$ cat config.mk
export PLATFORM = asap7
export DESIGN_NAME = fp_normalize_flat
export DESIGN_NICKNAME = d
export VERILOG_FILES = /design/src/rtl/fp_norm_pkg.sv /design/src/rtl/fp_normalize_if.sv /design/src/rtl/fp_norm_round.sv /design/src/rtl/fp_normalize.sv /design/src/flat_wrapper.sv
export SDC_FILE = /design/constraint.sdc
export NUM_CORES = 1
export LEC_CHECK = 0
export ABC_AREA = 1
export BUFFER_PORTS_ARGS = -buffer_cell BUFx2_ASAP7_75t_R
export CAP_MARGIN = 25
export CORE_MARGIN = 1.2
export CORE_UTILIZATION = 50
export CORNER = TC
export CTS_BUF_LIST = BUFx8_ASAP7_75t_R
export DETAILED_ROUTE_END_ITERATION = 7
export PLACE_DENSITY_LB_ADDON = 0.3
export REMOVE_ABC_BUFFERS = 1
export SLEW_MARGIN = 20
export SYNTH_ARGS = -nofsm -noshare
export SYNTH_HDL_FRONTEND = slang
export SYNTH_HIERARCHICAL = 1
export SYNTH_MINIMUM_KEEP_SIZE = 0
export SYNTH_SLANG_ARGS = --single-unit
$ cat constraint.sdc
# times in ps, capacitances in fF
create_clock -name clk -period 790 [get_ports clk]
set_input_delay 118.5 -clock clk [delete_from_list [all_inputs] [get_ports clk]]
set_output_delay 118.5 -clock clk [all_outputs]
set_load 1 [all_outputs]
$ cat src/rtl/fp_norm_pkg.sv
// Shared types and constants for the floating-point post-add normalizer.
// Default mantissa/exponent widths and the saturating exponent code live here.
package fp_norm_pkg;

    localparam int MANT_W_DEF = 16;
    localparam int EXP_W_DEF  = 8;

    localparam logic [EXP_W_DEF-1:0] EXP_MAX = '1;

    typedef enum logic [1:0] {
        IDLE  = 2'd0,
        SHIFT = 2'd1,
        DONE  = 2'd2
    } state_e;

endpackage

$ cat src/rtl/fp_normalize_if.sv
// Operand/result handshake bundle between the adder core, the normalizer and
// the result-packing stage. The slave modport is the normalizer's view.
interface fp_normalize_if
    import fp_norm_pkg::*;
#(
    parameter int MANT_W = MANT_W_DEF,
    parameter int EXP_W  = EXP_W_DEF
);
    logic              in_valid;
    logic              in_ready;
    logic [MANT_W:0]   in_mant;
    logic [EXP_W-1:0]  in_exp;
    logic              in_sign;

    logic              out_valid;
    logic              out_ready;
    logic [MANT_W-1:0] out_mant;
    logic [EXP_W-1:0]  out_exp;
    logic              out_sign;
    logic              out_zero;
    logic              out_ovf;
    logic              out_unf;
    logic              out_inexact;

    modport slave (
        input  in_valid, in_mant, in_exp, in_sign, out_ready,
        output in_ready, out_valid, out_mant, out_exp, out_sign,
               out_zero, out_ovf, out_unf, out_inexact
    );

    modport master (
        output in_valid, in_mant, in_exp, in_sign, out_ready,
        input  in_ready, out_valid, out_mant, out_exp, out_sign,
               out_zero, out_ovf, out_unf, out_inexact
    );
endinterface

$ cat src/rtl/fp_norm_round.sv
// Guard-bit round-to-nearest-even incrementer for the right-shift path.
// Only present when FP_NORM_ROUND_EN is defined; the truncating build omits it.
`ifdef FP_NORM_ROUND_EN
module fp_norm_round
    import fp_norm_pkg::*;
#(
    parameter int MANT_W = MANT_W_DEF
) (
    input  logic [MANT_W-1:0] i_mant,
    input  logic              i_guard,
    output logic [MANT_W-1:0] o_mant,
    output logic              o_carry
);
    // With only a guard bit (no sticky), a set guard is an exact tie, so
    // round up only when that makes the result even.
    logic w_inc;

    assign w_inc = i_guard & i_mant[0];
    assign {o_carry, o_mant} = {1'b0, i_mant} + {{MANT_W{1'b0}}, w_inc};
endmodule
`endif

$ cat src/rtl/fp_normalize.sv
// Iterative post-add normalizer: one shift decision per cycle until bit MANT_W-1
// leads. Define FP_NORM_ROUND_EN for RNE on the right-shift path (else truncate).
module fp_normalize
    import fp_norm_pkg::*;
#(
    parameter int MANT_W = MANT_W_DEF,
    parameter int EXP_W  = EXP_W_DEF
) (
    input  logic          clk,
    input  logic          rst_n,
    fp_normalize_if.slave bus
);
    localparam logic [EXP_W:0] EXP_SAT = {1'b0, {EXP_W{1'b1}}};

    state_e            r_state,   w_state_nxt;
    logic [MANT_W:0]   r_mant,    w_mant_nxt;
    logic [EXP_W-1:0]  r_exp,     w_exp_nxt;
    logic              r_sign,    w_sign_nxt;
    logic              r_zero,    w_zero_nxt;
    logic              r_ovf,     w_ovf_nxt;
    logic              r_unf,     w_unf_nxt;
    logic              r_inexact, w_inexact_nxt;

    logic [MANT_W-1:0] w_shr_mant;
    logic              w_guard;
    logic [MANT_W-1:0] w_rnd_mant;
    logic              w_rnd_carry;
    logic [MANT_W-1:0] w_rnd_norm;
    logic [EXP_W:0]    w_exp_inc;

    assign w_shr_mant = r_mant[MANT_W:1];
    assign w_guard    = r_mant[0];

`ifdef FP_NORM_ROUND_EN
    fp_norm_round #(.MANT_W(MANT_W)) u_round (
        .i_mant  (w_shr_mant),
        .i_guard (w_guard),
        .o_mant  (w_rnd_mant),
        .o_carry (w_rnd_carry)
    );
`else
    assign w_rnd_mant  = w_shr_mant;
    assign w_rnd_carry = 1'b0;
`endif

    // A rounding carry re-normalizes to 1.000... and bumps the exponent a second time.
    assign w_rnd_norm = w_rnd_carry ? {1'b1, {(MANT_W-1){1'b0}}} : w_rnd_mant;
    assign w_exp_inc  = {1'b0, r_exp} + (EXP_W+1)'(1) + {{EXP_W{1'b0}}, w_rnd_carry};

    // NOTE: every next-value signal is defaulted to hold first so no path infers a latch.
    always_comb begin
        w_state_nxt   = r_state;
        w_mant_nxt    = r_mant;
        w_exp_nxt     = r_exp;
        w_sign_nxt    = r_sign;
        w_zero_nxt    = r_zero;
        w_ovf_nxt     = r_ovf;
        w_unf_nxt     = r_unf;
        w_inexact_nxt = r_inexact;

        unique case (r_state)
            IDLE: begin
                if (bus.in_valid) begin
                    w_state_nxt   = SHIFT;
                    w_mant_nxt    = bus.in_mant;
                    w_exp_nxt     = bus.in_exp;
                    w_sign_nxt    = bus.in_sign;
                    w_zero_nxt    = 1'b0;
                    w_ovf_nxt     = 1'b0;
                    w_unf_nxt     = 1'b0;
                    w_inexact_nxt = 1'b0;
                end
            end
            SHIFT: begin
                if (r_mant == '0) begin
                    w_exp_nxt   = '0;
                    w_zero_nxt  = 1'b1;
                    w_state_nxt = DONE;
                end else if (r_mant[MANT_W]) begin
                    w_inexact_nxt = w_guard;
                    w_state_nxt   = DONE;
                    // Compared one bit wider so an incoming all-ones exponent cannot wrap.
                    if (w_exp_inc >= EXP_SAT) begin
                        w_ovf_nxt  = 1'b1;
                        w_mant_nxt = '0;
                        w_exp_nxt  = '1;
                    end else begin
                        w_mant_nxt = {1'b0, w_rnd_norm};
                        w_exp_nxt  = w_exp_inc[EXP_W-1:0];
                    end
                end else if (r_mant[MANT_W-1]) begin
                    w_state_nxt = DONE;
                end else if (r_exp == '0) begin
                    w_unf_nxt   = 1'b1;
                    w_state_nxt = DONE;
                end else begin
                    w_mant_nxt = r_mant << 1;
                    w_exp_nxt  = r_exp - EXP_W'(1);
                end
            end
            DONE: begin
                if (bus.out_ready) begin
                    w_state_nxt = IDLE;
                end
            end
            default: w_state_nxt = IDLE;
        endcase
    end

    // NOTE: state registers use non-blocking assignments so all update together at the edge.
    always_ff @(posedge clk or negedge rst_n) begin
        if (!rst_n) begin
            r_state   <= IDLE;
            r_mant    <= '0;
            r_exp     <= '0;
            r_sign    <= 1'b0;
            r_zero    <= 1'b0;
            r_ovf     <= 1'b0;
            r_unf     <= 1'b0;
            r_inexact <= 1'b0;
        end else begin
            r_state   <= w_state_nxt;
            r_mant    <= w_mant_nxt;
            r_exp     <= w_exp_nxt;
            r_sign    <= w_sign_nxt;
            r_zero    <= w_zero_nxt;
            r_ovf     <= w_ovf_nxt;
            r_unf     <= w_unf_nxt;
            r_inexact <= w_inexact_nxt;
        end
    end

    assign bus.in_ready    = (r_state == IDLE);
    assign bus.out_valid   = (r_state == DONE);
    assign bus.out_mant    = r_mant[MANT_W-1:0];
    assign bus.out_exp     = r_exp;
    assign bus.out_sign    = r_sign;
    assign bus.out_zero    = r_zero;
    assign bus.out_ovf     = r_ovf;
    assign bus.out_unf     = r_unf;
    assign bus.out_inexact = r_inexact;

endmodule

$ cat src/flat_wrapper.sv
// flat-port wrapper written by rule: the top's interface ports become plain ports
module fp_normalize_flat import fp_norm_pkg::*;
#(
    parameter int MANT_W = MANT_W_DEF,
    parameter int EXP_W  = EXP_W_DEF
)
  (clk, rst_n, bus_in_valid, bus_in_mant, bus_in_exp, bus_in_sign, bus_out_ready, bus_in_ready, bus_out_valid, bus_out_mant, bus_out_exp, bus_out_sign, bus_out_zero, bus_out_ovf, bus_out_unf, bus_out_inexact);
  fp_normalize_if #(.MANT_W(MANT_W), .EXP_W(EXP_W)) bus_i ();
  input  logic clk;
  input  logic rst_n;
  input wire logic [$bits(bus_i.in_valid)-1:0] bus_in_valid;
  input wire logic [$bits(bus_i.in_mant)-1:0] bus_in_mant;
  input wire logic [$bits(bus_i.in_exp)-1:0] bus_in_exp;
  input wire logic [$bits(bus_i.in_sign)-1:0] bus_in_sign;
  input wire logic [$bits(bus_i.out_ready)-1:0] bus_out_ready;
  output wire logic [$bits(bus_i.in_ready)-1:0] bus_in_ready;
  output wire logic [$bits(bus_i.out_valid)-1:0] bus_out_valid;
  output wire logic [$bits(bus_i.out_mant)-1:0] bus_out_mant;
  output wire logic [$bits(bus_i.out_exp)-1:0] bus_out_exp;
  output wire logic [$bits(bus_i.out_sign)-1:0] bus_out_sign;
  output wire logic [$bits(bus_i.out_zero)-1:0] bus_out_zero;
  output wire logic [$bits(bus_i.out_ovf)-1:0] bus_out_ovf;
  output wire logic [$bits(bus_i.out_unf)-1:0] bus_out_unf;
  output wire logic [$bits(bus_i.out_inexact)-1:0] bus_out_inexact;
  assign bus_i.in_valid = bus_in_valid;
  assign bus_i.in_mant = bus_in_mant;
  assign bus_i.in_exp = bus_in_exp;
  assign bus_i.in_sign = bus_in_sign;
  assign bus_i.out_ready = bus_out_ready;
  assign bus_in_ready = bus_i.in_ready;
  assign bus_out_valid = bus_i.out_valid;
  assign bus_out_mant = bus_i.out_mant;
  assign bus_out_exp = bus_i.out_exp;
  assign bus_out_sign = bus_i.out_sign;
  assign bus_out_zero = bus_i.out_zero;
  assign bus_out_ovf = bus_i.out_ovf;
  assign bus_out_unf = bus_i.out_unf;
  assign bus_out_inexact = bus_i.out_inexact;
  fp_normalize #(.MANT_W(MANT_W), .EXP_W(EXP_W)) u_core (.clk(clk), .rst_n(rst_n), .bus(bus_i));
endmodule
# After elaboration in Yosys (flattened, before gate mapping)
# Index checks and enable logic that the tools add are counted.
[classes]
n_lt_le_gt_ge = 1
n_reduce_logical = 13
muxes = 36
add_sub_neg = 2
n_eq_ne = 16
[op_table]
columns = ["op", "n"]
rows = [
  ["two-way mux 17 bit", 4],
  ["two-way mux 8 bit", 6],
  ["one-hot mux 17 bit (2 select lines)", 1],
  ["two-way mux 16 bit", 2],
  ["zero test 17 bit", 1],
  ["one-hot mux 8 bit (2 select lines)", 1],
  ["two-way mux 2 bit", 6],
  ["two-way mux 1 bit", 11],
  ["!= test 2 bit, second input constant", 5],
  ["AND reduction 5 bit", 2],
  ["adder 8 x 1 -> 9 bit, second input constant", 1],
  [">= comparator 9 x 8 -> 1 bit, second input constant", 1],
  ["AND reduction 3 bit", 3],
  ["zero test 8 bit", 1],
  ["!= test 2 x 1 -> 1 bit, second input constant", 4],
  ["one-hot mux 1 bit (2 select lines)", 4],
  ["AND reduction 4 bit", 2],
  ["subtractor 8 x 1 -> 8 bit, second input constant", 1],
  ["!= test 3 x 2 -> 1 bit, second input constant", 2],
  ["one-hot mux 2 bit (3 select lines)", 1],
  ["AND reduction 6 bit", 1],
  ["!= test 5 x 1 -> 1 bit, second input constant", 1],
  ["!= test 4 x 2 -> 1 bit, second input constant", 1],
  ["!= test 4 x 3 -> 1 bit, second input constant", 1],
  ["5 further kinds", 5],
]
[totals]
output_inout_bits = 31
reg_bits = 32

# Logic depth before layout (Yosys ltp)
# Gate-level depths: netlist (run 1).
[depth]
word_depth = 6
depth_mapped = 11
depth_no_buf = 9

# Least setup slack after synthesis (run 1)
# OpenSTA, ideal clock, no wires.
[synth_path]
kind = "flip-flop to flip-flop"
from = "reg u_core.r_exp[4], in the netlist u_core/bus.out_exp[4]"
to = "reg u_core.r_exp[6], in the netlist u_core/bus.out_exp[6]"
n_path_buf = 0
stages_incl_launch_ff = 9
setup_time_ps = 24.2
required_ps = 765.8
arrival_ps = 313.0
synth_period_minus_slack_ps = 337.3
slack_ps = 452.7
path_cell_list = "DFFASRHQNx1 INVx2 NOR3x2 NAND3x2 OAI21x1 NAND2x2 OAI21x1 INVx3 AOI21x1"
[synth_between]
elab_chain_len = 6
word_cells_on_any_way = 12
[synth_lines]
columns = ["item", "line", "source"]
rows = [
  ["start, declared", "fp_normalize.sv:17", "logic [EXP_W-1:0] r_exp, w_exp_nxt;"],
  ["start signal, assigned", "fp_normalize.sv:124", "r_exp <= w_exp_nxt;"],
  ["adder 8 x 1 -> 9 bit / subtractor 8 x 1 -> 8 bit (equally long branches)", "fp_normalize.sv:48, fp_normalize.sv:98", ""],
  [">= comparator 9 x 8 -> 1 bit / two-way mux 8 bit (equally long branches)", "fp_normalize.sv:83, fp_normalize.sv:93", ""],
  ["two-way mux 8 bit, on equally long branches", "fp_normalize.sv:83, fp_normalize.sv:91", ""],
  ["two-way mux 8 bit", "fp_normalize.sv:79", "end else if (r_mant[MANT_W]) begin"],
  ["two-way mux 8 bit", "fp_normalize.sv:75", "if (r_mant == '0) begin"],
  ["one-hot mux 8 bit (2 select lines)", "fp_normalize.sv:61", "unique case (r_state)"],
]
# Several ways; a longest one is shown, not always the timed one. The select of a mux whose other input is x is not followed.
# A chain may end at the register's enable or synchronous reset.

# Worst setup path in the final report (run 1)
[layout_path]
from = "reg u_core.r_state[1]"
to = "reg u_core.r_mant[4]"
[layout_between]
elab_chain_len = 3
word_cells_on_any_way = 9
[layout_lines]
columns = ["item", "line", "source"]
rows = [
  ["start, declared", "fp_normalize.sv:15", "state_e r_state, w_state_nxt;"],
  ["start signal, assigned", "fp_normalize.sv:122", "r_state <= w_state_nxt;"],
  ["== test 2 x 1 -> 1 bit / zero test 2 bit (equally long branches)", "fp_normalize.sv:61", ""],
  ["!= test 3 x 2 -> 1 bit (no line) (tied with other cells)", "n/a", ""],
  ["AND reduction 5 bit (no line)", "n/a", ""],
  ["end signal, assigned", "fp_normalize.sv:123", "r_mant <= w_mant_nxt;"],
  ["end, declared", "fp_normalize.sv:16", "logic [MANT_W:0] r_mant, w_mant_nxt;"],
]
# Several ways; a longest one is shown, not always the timed one.

==> tab_implementation.tex, run 1 <==
\begin{tabular}{lr}
\hline
Metric & Value \\
\hline
\multicolumn{2}{l}{\textbf{Outcome}} \\
\quad Outcome & finished, final reports clean \\
\multicolumn{2}{l}{\textbf{Worst setup path}} \\
\quad Launching element type of the critical path & flop \\
\quad Crit path capture type & flop \\
\quad CP most frequent cell & NAND2x2\_ASAP7\_75t\_R \\
\quad Critical path type & reg -> reg \\
\quad Ordered list of cells on the worst path & BUFx3, INVx1, NOR2x2, INVx2, AOI21x1, INVx3, NAND2x2, NAND2x2, NAND2x1, OAI21x1 \\
\quad Slowest Stage Delay on Critical Path & a little over 70 ps \\
\quad Beginning of the critical path & u\_core/r\_state[1] \\
\quad Required time reported for the critical path endpoint & 833 ps \\
\quad Data arrival at the endpoint of the critical path & 578 ps \\
\quad Cell with the largest stage delay on the worst path & NAND2x2\_ASAP7\_75t\_R \\
\quad RR Startpoint & u\_core/r\_state[1] \\
\quad Critical path peak fanout & 20 \\
\multicolumn{2}{l}{\textbf{Placement}} \\
\quad DP Cell Count & 485 \\
\quad Placement Cell Area & 49.75 sq um \\
\quad Last weighted congestion value of the routability-driven placer & 0.5406 \\
\quad I/O Buffers & 60 \\
\quad Final HPWL from detailed placement & between 600 and 700 um \\
\multicolumn{2}{l}{\textbf{Logic synthesis}} \\
\quad Most common flop cell mapped by yosys & DFFASRHQNx1\_ASAP7\_75t\_R \\
\quad Mean cell area of the mapped netlist & 0.1245 sq um \\
\quad Synth top area share & 27.21\% \\
\quad Total of flip-flops plus latches after synthesis & 32 \\
\quad Post-synthesis cell type with the largest combined area & DFFASRHQNx1\_ASAP7\_75t\_R \\
\quad Synth async-reset ratio & between 90\% and 100\% \\
\quad Number of distinct library cells after synthesis & 30 \\
\quad Synthesized instance count & approximately 360 \\
\quad Cell types with the largest area share after synthesis & DFFASRHQNx1\_ASAP7\_75t\_R 27\%, OAI21x1\_ASAP7\_75t\_R 9.7\%, NOR2x1\_ASAP7\_75t\_R 7.3\%, NAND2x1\_ASAP7\_75t\_R 6.9\%, AOI21x1\_ASAP7\_75t\_R 5.8\% \\
\quad Count of warnings emitted by yosys & 33 \\
\quad Top cells by count, synth & 39 x INVx1\_ASAP7\_75t\_R, 37 x NOR2x1\_ASAP7\_75t\_R, 37 x OAI21x1\_ASAP7\_75t\_R, 35 x NAND2x1\_ASAP7\_75t\_R, 32 x DFFASRHQNx1\_ASAP7\_75t\_R \\
\quad Most common cell in the synthesized netlist & INVx1\_ASAP7\_75t\_R \\
\quad Post-synthesis sequential area ratio & 27.21\% \\
\quad Post-Syn Area & 44.59 sq um \\
\multicolumn{2}{l}{\textbf{Clock network}} \\
\quad CTS tree & built \\
\quad Quantity of hold-fixing buffers added after cts & 0 \\
\quad Worst-skew pair later-pin latency & 47 ps \\
\quad Number of clock sinks seen by CTS & 32 \\
\quad Maximum clock path buffer count & 2 \\
\quad Post-CTS setup buffers & 0 \\
\quad Clock root buffer master & BUFx8\_ASAP7\_75t\_R \\
\quad CTS clk-pin slew, worst paths & 15 ps \\
\quad H-tree levels & 2 \\
\quad CTS resizes & 0 \\
\quad Total clock buffers created by CTS & 5 \\
\multicolumn{2}{l}{\textbf{Global routing}} \\
\quad Most heavily used metal layer in global routing & M2 \\
\quad GR M3 Demand/Resource & 16.49\% \\
\quad Tot GR Track Use & under 10\% \\
\quad Via count of the first global-routing pass & 3090 \\
\quad First-pass GRT wire length & 1452 um \\
\quad M2 Usage GRT & 17.92\% \\
\quad M4 Resource Use GR & 2.402\% \\
\quad Sum of overflow across all layers after global routing & 0 \\
\quad Largest net degree at the start of global routing & 33 \\
\multicolumn{2}{l}{\textbf{Final layout}} \\
\quad Fin cells & 493 \\
\quad Nets@finish & 454 \\
\quad P\&R area growth vs syn & 14.19\% \\
\quad Share of layout cells above drive strength 1 & 30.12\% \\
\quad Count of inserted antenna diode cells & 0 \\
\quad Post-layout util & 59.03\% \\
\quad Final standard cell area without fillers & a little over 50 sq um \\
\multicolumn{2}{l}{\textbf{Detailed routing}} \\
\quad Remaining design rule violation count & 0 \\
\quad Post-detailed-route wirelength per cell & 1.763 um \\
\quad Post-detailed-routing wire length & 869 um \\
\quad Vias after detailed routing & 3106 \\
\quad Count of antenna-violating nets left after detailed routing & 0 \\
\quad Via count normalized by instance count & 6.300 \\
\quad Number of detailed-routing iterations run before antenna repair & 3 \\
\quad Iteration-0 DRC Markers & 37 \\
\multicolumn{2}{l}{\textbf{Floorplan}} \\
\quad Floorplan die area & 140.3 sq um \\
\quad Core area & 86.26 sq um \\
\quad Die Span X & 11.84 um \\
\quad Io pins & between 60 and 70 \\
\quad Height of the die & 11.84 um \\
\quad Starting density of the core & 51.69\% \\
\quad Std-Cell Rows & 34 \\
\multicolumn{2}{l}{\textbf{STA}} \\
\quad Headroom to the max-slew limit & a little over a third \\
\quad Final worst path period share & 67.70\% \\
\quad Slew @ Worst Pin & 207.2 ps \\
\quad Final hold vios & 0 \\
\quad Setup TNS & 0 ps \\
\quad \# setup viols final & 0 \\
\quad Final critical path time including I/O delays and setup & around 530 ps \\
\quad Maximum clock rate & 1870 MHz \\
\quad Setup repair after global routing missed its margin & no \\
\quad Fin Clk Skew & 2.415 ps \\
\quad Max Slew Vio Count & 0 \\
\multicolumn{2}{l}{\textbf{Power}} \\
\quad Power density over cell area & 9157 nW/um\^{}2 \\
\quad Maximum vdd ir drop & between 2 and 2.5 mV \\
\quad Standby leakage power & 32.94 nW \\
\quad Total power & 466.2 uW \\
\multicolumn{2}{l}{\textbf{Hold path}} \\
\quad Tightest Hold Check Type & reg -> reg \\
\quad HP Start & u\_core/bus.out\_unf \\
\multicolumn{2}{l}{\textbf{Flow run}} \\
\quad Max-cap viol count & 0 \\
\hline
\end{tabular}
==> registers in the layout, summed over array words and instances, names as in the netlist <==
name / flops
u_core/r_mant: 17
u_core/bus.out_exp: 8
u_core/r_state: 2
u_core/bus.out_inexact: 1
u_core/bus.out_ovf: 1
u_core/bus.out_sign: 1
u_core/bus.out_unf: 1
u_core/bus.out_zero: 1
==> path summary, 6_finish.rpt <==
kind / to / slack [ps] / depth (start not counted)
max: u_core/r_mant[4] / 255 / 10
min: u_core/bus.out_unf / 58 / 1
max reg2reg: u_core/r_mant[4] / 255 / 10
min reg2reg: u_core/bus.out_unf / 58 / 1
max in group asynchronous: u_core/r_mant[2] / 663 / 1
min in group asynchronous: u_core/bus.out_exp[5] / 95 / 1
==> layout by cell type (no fill, tap or decap), types with 4 or more instances in the layout <==
cell	instances
OA21x2_ASAP7_75t_R	8
OAI21x1_ASAP7_75t_R	37
BUFx2_ASAP7_75t_R	60
BUFx8_ASAP7_75t_R	6
AND2x2_ASAP7_75t_R	18
AOI21x1_ASAP7_75t_R	22
TIEHIx1_ASAP7_75t_R	32
INVx1_ASAP7_75t_R	39
AO21x1_ASAP7_75t_R	19
NAND3x1_ASAP7_75t_R	15
NAND2x2_ASAP7_75t_R	16
INVx2_ASAP7_75t_R	5
NOR2x1_ASAP7_75t_R	37
DFFASRHQNx1_ASAP7_75t_R	32
NAND2x1_ASAP7_75t_R	35
XOR2x2_ASAP7_75t_R	6
NOR3x1_ASAP7_75t_R	12
AND3x1_ASAP7_75t_R	7
AOI22x1_ASAP7_75t_R	4
==> logic make-up after synthesis <==
group                     Yosys count  synth area share [%]
AOI/OAI and AO/OA                  92                 22.86
buffers and inverters              78                 10.66
DFF                                32                 27.21
and+or+nand+nor                   149                 37.02
other                               1               0.09810
xor gates and xnor gates            6                 2.158
==> per-layer routing <==
layer / up-vias / part of all wire, % / routed length [um]
M6: 0 / 0 / 0
M1: 1234 / - / -
M2: 1677 / 37 / 320
M5: 0 / 3.6 / 31
M3: 161 / 50 / 433
M4: 34 / 9.6 / 83
M7: - / 0 / 0
==> final cells by class <==
cell class | instances | area, sq um
clock buffers | 6 | 1.050
clock inverters | 2 | 0.1166
flip-flops and latches | 32 | 12.13
fillers | 494 | 35.34
repair buffers | 62 | 4.549
inverters | 44 | 2.027
well taps | 68 | 1.983
tie cells | 32 | 1.400
multi-input cells | 247 | 27.66
==> worst max-delay path, delay by kind of cell (launching register included) <==
kind            cells  cell delay [ps]
simple gates        4              221
compound gates      2               87
flops               1               55
buf+inv             4              146
==> per-stage QoR <==
step | worst slack (ps) | hold slack, ps
after floorplan | 289.4 | 56.39
after global placement | 268.1 | 58.55
after detailed placement | 257.0 | 59.28
after CTS | 256.7 | 59.04
after global routing | 231.0 | 60.58
final | 255.1 | 58.36
==> where the power goes <==
part           internal (mW)  switching [mW]  total (mW)
Sequential            0.0788          0.0349       0.114
Clock                 0.0263          0.0180      0.0443
Combinational          0.115           0.193       0.308
Note: power is estimated with default switching activity, not from simulation.
==> run 2: changes to the inputs <==
==> constraint.sdc (replaced) <==
# times in ps, capacitances in fF
create_clock -name clk -period 457 [get_ports clk]
set_input_delay 68.55 -clock clk [delete_from_list [all_inputs] [get_ports clk]]
set_output_delay 68.55 -clock clk [all_outputs]
set_load 1 [all_outputs]
==> run 2 against run 1 <==
Cell count up 1.2%. Sequential share of layout area down 0.19 points. First-iteration DRC count up 120%. Critical endpoint is now u_core/r_mant[15]. Global-route usage up 0.13 points. Sequential power up 70%. Hold slack worse by 15 ps. Critical path depth down 1. Core utilization up 0.47 points. Register-to-register slack worse by 180 ps. Critical path type unchanged. Setup slack worse by 180 ps.
==> tab_implementation.tex, run 2 (synthesis gave the netlist of run 1 again) <==
\begin{tabular}{lr}
\hline
Metric & Value \\
\hline
\multicolumn{2}{l}{\textbf{Outcome}} \\
\quad Outcome & finished, final reports clean \\
\multicolumn{2}{l}{\textbf{Final layout}} \\
\quad Flip-flop and latch area & 12.13 sq um (unchanged) \\
\quad Share of layout cells above drive strength 1 & 30.86\% (+0.74 points) \\
\quad Register with the most flip-flops & u\_core/r\_mant \\
\quad P\&R area growth vs syn & 15.11\% \\
\quad Flip-flop count of the largest register after layout & 17 (unchanged) \\
\quad Commonest non-fill, non-tap cell in the layout & BUFx2\_ASAP7\_75t\_R \\
\quad Commonest cells after routing, fill and taps aside & 60 x BUFx2\_ASAP7\_75t\_R, 40 x INVx1\_ASAP7\_75t\_R, 37 x NOR2x1\_ASAP7\_75t\_R, 37 x OAI21x1\_ASAP7\_75t\_R, 35 x NAND2x1\_ASAP7\_75t\_R \\
\quad Area of the multi-input gates & 27.66 sq um (unchanged) \\
\quad Nets@finish & 460 (+1.3\%) \\
\quad Fin cells & 499 (+1.2\%) \\
\quad Count of inserted antenna diode cells & 0 (unchanged) \\
\quad Final standard cell area without fillers & 51.32 sq um (+0.80\%) \\
\quad Number of fill cells in the layout & 514 (+4.0\%) \\
\quad Post-layout util & 59.50\% (+0.47 points) \\
\multicolumn{2}{l}{\textbf{Worst setup path}} \\
\quad Cell with the largest stage delay on the worst path & DFFASRHQNx1\_ASAP7\_75t\_R \\
\quad CP most frequent cell & OAI21x1\_ASAP7\_75t\_R \\
\quad Crit path capture type & flop \\
\quad Capturing point of the worst reg2reg path & u\_core/r\_mant[15] \\
\quad Required time reported for the critical path endpoint & 486 ps (-347 ps) \\
\quad Critical path peak fanout & 15 (-25\%) \\
\quad Cell count of the worst reg-to-reg path & 9 (-1) \\
\quad Ordered list of cells on the worst path & NOR2x1, AND2x2, NAND2x1, OAI21x1, INVx1, OAI21x1, NAND2x1, NOR2x1, OAI21x1 \\
\quad RR Startpoint & u\_core/bus.out\_exp[0] \\
\quad Slowest Stage Delay on Critical Path & 77 ps (+5 ps) \\
\quad Launching element type of the critical path & flop \\
\quad Internal reg-to-reg setup slack & 73 ps (-182 ps) \\
\quad Kind of cell adding the most delay to the critical path & simple AND/OR/NAND/NOR gates \\
\quad CP Buf/Inv Count & 1 (-3) \\
\quad Critical path type & reg -> reg \\
\quad Data arrival at the endpoint of the critical path & 413 ps (-166 ps) \\
\multicolumn{2}{l}{\textbf{Floorplan}} \\
\quad Io pins & 61 (unchanged) \\
\quad Std-Cell Rows & 34 (unchanged) \\
\quad Floorplan die area & 140.3 sq um (unchanged) \\
\quad Height of the die & 11.84 um (unchanged) \\
\quad Core area & 86.26 sq um (unchanged) \\
\quad Die Span X & 11.84 um (unchanged) \\
\quad Starting density of the core & 51.69\% (unchanged) \\
\multicolumn{2}{l}{\textbf{Detailed routing}} \\
\quad Post-detailed-route wirelength per cell & 1.810 um (+2.7\%) \\
\quad M4 wire length & 87 um (+4.8\%) \\
\quad Vias after detailed routing & 3209 (+3.3\%) \\
\quad Count of antenna-violating nets left after detailed routing & 0 (unchanged) \\
\quad Via count normalized by instance count & 6.431 (+2.1\%) \\
\quad M2 wire length & 328 um (+2.5\%) \\
\quad Remaining design rule violation count & 0 (unchanged) \\
\quad Iteration-0 DRC Markers & 83 (+120\%) \\
\quad Number of detailed-routing iterations run before antenna repair & 2 (-1) \\
\quad M3 wirelength from detailed routing & 453 um (+4.6\%) \\
\quad Post-detailed-routing wire length & 903 um (+3.9\%) \\
\multicolumn{2}{l}{\textbf{Clock network}} \\
\quad Total clock buffers created by CTS & 5 (unchanged) \\
\quad Number of clock sinks seen by CTS & 32 (unchanged) \\
\quad Clock root buffer master & BUFx8\_ASAP7\_75t\_R \\
\quad Quantity of hold-fixing buffers added after cts & 0 (unchanged) \\
\quad Post-CTS setup buffers & 0 (unchanged) \\
\quad H-tree levels & 2 (unchanged) \\
\quad CTS resizes & 0 (unchanged) \\
\quad Maximum clock path buffer count & 2 (unchanged) \\
\quad CTS clk-pin slew, worst paths & 14 ps (about the same) \\
\quad CTS tree & built \\
\quad Worst-skew pair later-pin latency & 48 ps (about the same) \\
\multicolumn{2}{l}{\textbf{Hold path}} \\
\quad HP Start & bus\_in\_sign \\
\quad Cell depth of the worst hold path & 2 (+1) \\
\quad Tightest Hold Check Type & in -> reg \\
\quad Worst min-delay path endpoint & u\_core/bus.out\_sign \\
\multicolumn{2}{l}{\textbf{STA}} \\
\quad Setup repair after global routing missed its margin & no \\
\quad Headroom to the max-slew limit & 45.71\% (+10 points) \\
\quad Setup TNS & 0 ps (unchanged) \\
\quad Smallest hold slack & 43.50 ps (-14.86 ps) \\
\quad Final worst path period share & 83.92\% (+16 points) \\
\quad Slack of the critical path & 73.46 ps (-181.7 ps) \\
\quad \# setup viols final & 0 (unchanged) \\
\quad Slew @ Worst Pin & 173.7 ps (-33.49 ps) \\
\quad Final critical path time including I/O delays and setup & 383.5 ps (-151.3 ps) \\
\quad Final hold vios & 0 (unchanged) \\
\quad Maximum clock rate & 2607 MHz (+39\%) \\
\quad Fin Clk Skew & 2.311 ps (-0.1042 ps) \\
\quad Max Slew Vio Count & 0 (unchanged) \\
\multicolumn{2}{l}{\textbf{Placement}} \\
\quad Post-Place Setup Slack & 76.25 ps (-180.8 ps) \\
\quad Last weighted congestion value of the routability-driven placer & 0.5419 (+0.24\%) \\
\quad DP Cell Count & 491 (+1.2\%) \\
\quad I/O Buffers & 60 (unchanged) \\
\quad Placement Cell Area & 50.27 sq um (+1.1\%) \\
\quad Final HPWL from detailed placement & 690.6 um (+0.74\%) \\
\multicolumn{2}{l}{\textbf{Power}} \\
\quad Share of total power consumed by net switching & 53.12\% (+0.39 points) \\
\quad Standby leakage power & 33.52 nW (+1.7\%) \\
\quad Power density over cell area & 15810 nW/um\^{}2 (+73\%) \\
\quad Switching component of the power & 430.9 uW (+75\%) \\
\quad Proportion of power drawn by the clock network & 8.7\% (-0.8 points) \\
\quad Share of total power in combinational logic & 67.3\% (+1.2 points) \\
\quad Reg power frac & 24.0\% (-0.4 points) \\
\quad Maximum vdd ir drop & 4.397 mV (+95\%) \\
\quad Total power & 811.3 uW (+74\%) \\
\quad Internal power & 380.3 uW (+73\%) \\
\multicolumn{2}{l}{\textbf{Global routing}} \\
\quad First-pass GRT wire length & 1467 um (+1.0\%) \\
\quad Via count of the first global-routing pass & 3119 (+0.94\%) \\
\quad Sum of overflow across all layers after global routing & 0 (unchanged) \\
\quad Tot GR Track Use & 8.149\% (+0.13 points) \\
\quad Largest net degree at the start of global routing & 33 (unchanged) \\
\multicolumn{2}{l}{\textbf{Flow run}} \\
\quad Max-cap viol count & 0 (unchanged) \\
\hline
\end{tabular}
## run 2: changes by cell type in the layout (fill, tap and decap cells not counted), sizes merged
cell | before | now
BUF | 68 | 73
INV | 46 | 47
## run 2: worst max path at each step
stage | startpoint | slack, ps | endpoint | cells after the start
2_1_floorplan | u_core/r_state[1] | -44 | u_core/r_mant[1] | 9
3_3_place_gp | u_core/bus.out_exp[0] | 78 | u_core/r_mant[15] | 9
3_5_place_dp | u_core/bus.out_exp[0] | 76 | u_core/r_mant[15] | 9
4_1_cts | u_core/bus.out_exp[0] | 79 | u_core/r_mant[15] | 9
5_1_grt | u_core/bus.out_exp[0] | 62 | u_core/r_mant[15] | 9
6_report | u_core/bus.out_exp[0] | 73 | u_core/r_mant[15] | 9
## run 2: layout make-up
class / instances / area share (%)
flip-flops and latches: 32 / 23.64
clock buffers: 5 / 1.705
repair buffers: 68 / 9.886
multi-input cells: 247 / 53.89
clock inverters: 3 / 0.3409
well taps: 68 / 3.864
inverters: 44 / 3.949
tie cells: 32 / 2.727
## run 2: power groups by stage
stage / clock network [mW] / registers, mW / logic (mW)
floorplan: 0 / 0.196 / 0.438
global placement: 0 / 0.195 / 0.543
detailed placement: 0 / 0.196 / 0.547
CTS: 0.0713 / 0.194 / 0.549
global route: 0.0742 / 0.198 / 0.575
finish: 0.0706 / 0.194 / 0.546
## run 2: per-layer routing
layer,track usage [%],vias to the layer above,part of all wire (%)
M1,-,1246,-
M2,17.53,1771,36
M3,17.11,162,50
M4,2.546,30,9.6
M5,2.361,0,3.8
M6,0,0,0
M7,0,-,0
## run 2: worst reg2reg max path, delay by kind of cell (launching register included)
kind,cells,stage delay [ps]
AO/OA/AOI/OAI,3,97
buffers and inverters,1,22
flip-flops,1,77
AND/OR/NAND/NOR,5,169
==> run 3: changes to the inputs <==
==> constraint.sdc (replaced) <==
# times in ps, capacitances in fF
create_clock -name clk -period 309 [get_ports clk]
set_input_delay 46.35 -clock clk [delete_from_list [all_inputs] [get_ports clk]]
set_output_delay 46.35 -clock clk [all_outputs]
set_load 1 [all_outputs]
==> run 3 against run 2 <==
Sequential share of layout area down 1.4 points. Cell count increased by 6.6%. Combinational power up 75%. Total power up 61%. Die area unchanged. Core utilization rose by 3.8 points. Largest cell class unchanged.
==> tab_implementation.tex, run 3 (synthesis gave the netlist of run 1 again) <==
\begin{tabular}{lr}
\hline
Metric & Value \\
\hline
\multicolumn{2}{l}{\textbf{Detailed routing}} \\
\quad Post-detailed-routing wire length & 945 um (+4.7\%) \\
\quad Vias after detailed routing & 3323 (+3.6\%) \\
\quad Number of detailed-routing iterations run before antenna repair & 2 (unchanged) \\
\quad Iteration-0 DRC Markers & 26 (-69\%) \\
\quad Remaining design rule violation count & 0 (unchanged) \\
\quad Count of antenna-violating nets left after detailed routing & 0 (unchanged) \\
\quad Via count normalized by instance count & 6.246 (-2.9\%) \\
\quad Post-detailed-route wirelength per cell & 1.776 um (-1.8\%) \\
\multicolumn{2}{l}{\textbf{Worst setup path}} \\
\quad Slowest Stage Delay on Critical Path & 74 ps (-3 ps) \\
\quad Ordered list of cells on the worst path & NOR2x1, BUFx3, NAND3x1, XOR2x2, INVx1, OAI21x1, BUFx6f, NAND2x1, NOR2x1, OAI21x1 \\
\quad Cell with the largest stage delay on the worst path & DFFASRHQNx1\_ASAP7\_75t\_R \\
\quad Critical path peak fanout & 15 (unchanged) \\
\quad Critical path type & reg -> reg \\
\quad Data arrival at the endpoint of the critical path & 333 ps (-80 ps) \\
\quad Required time reported for the critical path endpoint & 338 ps (-148 ps) \\
\quad Launching element type of the critical path & flop \\
\quad Crit path capture type & flop \\
\multicolumn{2}{l}{\textbf{Clock network}} \\
\quad Maximum clock path buffer count & 2 (unchanged) \\
\quad CTS clk-pin slew, worst paths & 14 ps (about the same) \\
\quad CTS tree & built \\
\quad Total clock buffers created by CTS & 5 (unchanged) \\
\quad Number of clock sinks seen by CTS & 32 (unchanged) \\
\quad Clock root buffer master & BUFx8\_ASAP7\_75t\_R \\
\quad Worst-skew pair later-pin latency & 47 ps (about the same) \\
\quad Quantity of hold-fixing buffers added after cts & 0 (unchanged) \\
\quad H-tree levels & 2 (unchanged) \\
\multicolumn{2}{l}{\textbf{STA}} \\
\quad \# setup viols final & 0 (unchanged) \\
\quad Slew @ Worst Pin & 152.0 ps (-21.74 ps) \\
\quad Final hold vios & 0 (unchanged) \\
\quad Fin Clk Skew & 1.973 ps (-0.3380 ps) \\
\quad Maximum clock rate & 3298 MHz (+27\%) \\
\quad Max Slew Vio Count & 0 (unchanged) \\
\quad Final worst path period share & 98.11\% (+14 points) \\
\quad Setup repair after global routing missed its margin & yes \\
\quad Headroom to the max-slew limit & 52.51\% (+6.8 points) \\
\quad Final critical path time including I/O delays and setup & 303.2 ps (-80.36 ps) \\
\multicolumn{2}{l}{\textbf{Final layout}} \\
\quad Count of inserted antenna diode cells & 0 (unchanged) \\
\quad Commonest cells after routing, fill and taps aside & 60 x BUFx2\_ASAP7\_75t\_R, 38 x BUFx3\_ASAP7\_75t\_R, 38 x INVx1\_ASAP7\_75t\_R \\
\quad Share of layout cells above drive strength 1 & 36.21\% (+5.3 points) \\
\quad Register with the most flip-flops & u\_core/r\_mant \\
\quad Flip-flop count of the largest register after layout & 17 (unchanged) \\
\quad Final standard cell area without fillers & 54.63 sq um (+6.4\%) \\
\quad Commonest non-fill, non-tap cell in the layout & BUFx2\_ASAP7\_75t\_R \\
\quad Nets@finish & 496 (+7.8\%) \\
\quad P\&R area growth vs syn & 22.53\% \\
\quad Post-layout util & 63.34\% (+3.8 points) \\
\multicolumn{2}{l}{\textbf{Power}} \\
\quad Maximum vdd ir drop & 7.091 mV (+61\%) \\
\quad Power density over cell area & 23870 nW/um\^{}2 (+51\%) \\
\quad Standby leakage power & 38.26 nW (+14\%) \\
\quad Total power & 1.304 mW (+61\%) \\
\multicolumn{2}{l}{\textbf{Floorplan}} \\
\quad Floorplan die area & 140.3 sq um (unchanged) \\
\quad Height of the die & 11.84 um (unchanged) \\
\quad Std-Cell Rows & 34 (unchanged) \\
\quad Core area & 86.26 sq um (unchanged) \\
\quad Starting density of the core & 51.69\% (unchanged) \\
\quad Die Span X & 11.84 um (unchanged) \\
\quad Io pins & 61 (unchanged) \\
\multicolumn{2}{l}{\textbf{Global routing}} \\
\quad First-pass GRT wire length & 1549 um (+5.6\%) \\
\quad Tot GR Track Use & 8.619\% (+0.47 points) \\
\quad Sum of overflow across all layers after global routing & 0 (unchanged) \\
\quad Via count of the first global-routing pass & 3242 (+3.9\%) \\
\quad Largest net degree at the start of global routing & 33 (unchanged) \\
\multicolumn{2}{l}{\textbf{Placement}} \\
\quad Final HPWL from detailed placement & 743.6 um (+7.7\%) \\
\quad Last weighted congestion value of the routability-driven placer & 0.5293 (-2.3\%) \\
\quad Placement Cell Area & 53.54 sq um (+6.5\%) \\
\quad I/O Buffers & 60 (unchanged) \\
\multicolumn{2}{l}{\textbf{Flow run}} \\
\quad Max-cap viol count & 0 (unchanged) \\
\multicolumn{2}{l}{\textbf{Outcome}} \\
\quad Outcome & finished, final reports clean \\
\multicolumn{2}{l}{\textbf{Hold path}} \\
\quad Tightest Hold Check Type & in -> reg \\
\hline
\end{tabular}
==> run 3: changes by cell type in the layout (fill, tap and decap cells not counted) <==
| cell | delta |
|---|---|
| BUFx6f_ASAP7_75t_R | +5 |
| BUFx3_ASAP7_75t_R | +30 |
| BUFx4f_ASAP7_75t_R | +1 |
| INVx3_ASAP7_75t_R | -1 |
| INVx1_ASAP7_75t_R | -2 |
==> run 3: critical path: cells and delay by family, from the launching register on <==
| family | cells | cell delay [ps] |
|---|---|---|
| flops | 1 | 74 |
| compound gates | 2 | 26 |
| xor+xnor | 1 | 33 |
| buf+inv | 3 | 69 |
| simple gates | 4 | 77 |
==> run 3: stage by stage <==
step	setup TNS, ps	hold slack, ps	setup WS, ps	std cells
global route	-21.64	21.28	-5.078	532
finish	0	21.87	5.826	532
floorplan	-4200	25.19	-191.6	355
detailed placement	0	59.74	1.141	525
CTS	0	21.32	4.301	530
global placement	0	58.35	5.026	525
==> run 3: final timing paths <==
path / slack [ps] / end / start / cells past startpoint
setup / recovery: 6 / u_core/r_mant[15] / u_core/bus.out_exp[1] / 10
hold / removal: 22 / u_core/bus.out_sign / bus_in_sign / 2
setup reg to reg: 6 / u_core/r_mant[15] / u_core/bus.out_exp[1] / 10
hold reg to reg: 59 / u_core/bus.out_unf / u_core/bus.out_unf / 1
max in group asynchronous: 253 / u_core/bus.out_unf / rst_n / 1
min in group asynchronous: 23 / u_core/bus.out_exp[5] / rst_n / 1
==> run 3: repair_timing <==
action / in CTS / in global routing
setup endpoints to repair: 0 / 19
setup buffers: 0 / 2
gates resized for setup: 0 / 2
hold endpoints to repair: 0 / 0
==> run 3: cell type report <==
cell class                      instances  area, sq um
Tap cell                               68        1.983
Multi-Input combinational cell        247        27.66
Timing Repair Buffer                  104        8.544
Tie cell                               32        1.400
Clock buffer                            5       0.8748
Fill cell                             486        31.62
Inverter                               44        2.041
Sequential cell                        32        12.13
==> run 3: report_power, final <==
part / switching [mW] / internal [mW]
Combinational: 0.563 / 0.392
Sequential: 0.0514 / 0.201
Clock: 0.0413 / 0.0550
==> run 3: routing by layer <==
metal | vias up | wire length, um | track usage [%]
M2 | 1798 | 336 | 18.68
M4 | 30 | 91 | 2.517
M3 | 180 | 486 | 18.39
M6 | 0 | 0 | 0
M5 | 0 | 30 | 2.152
M1 | 1315 | - | -
M7 | - | 0 | 0
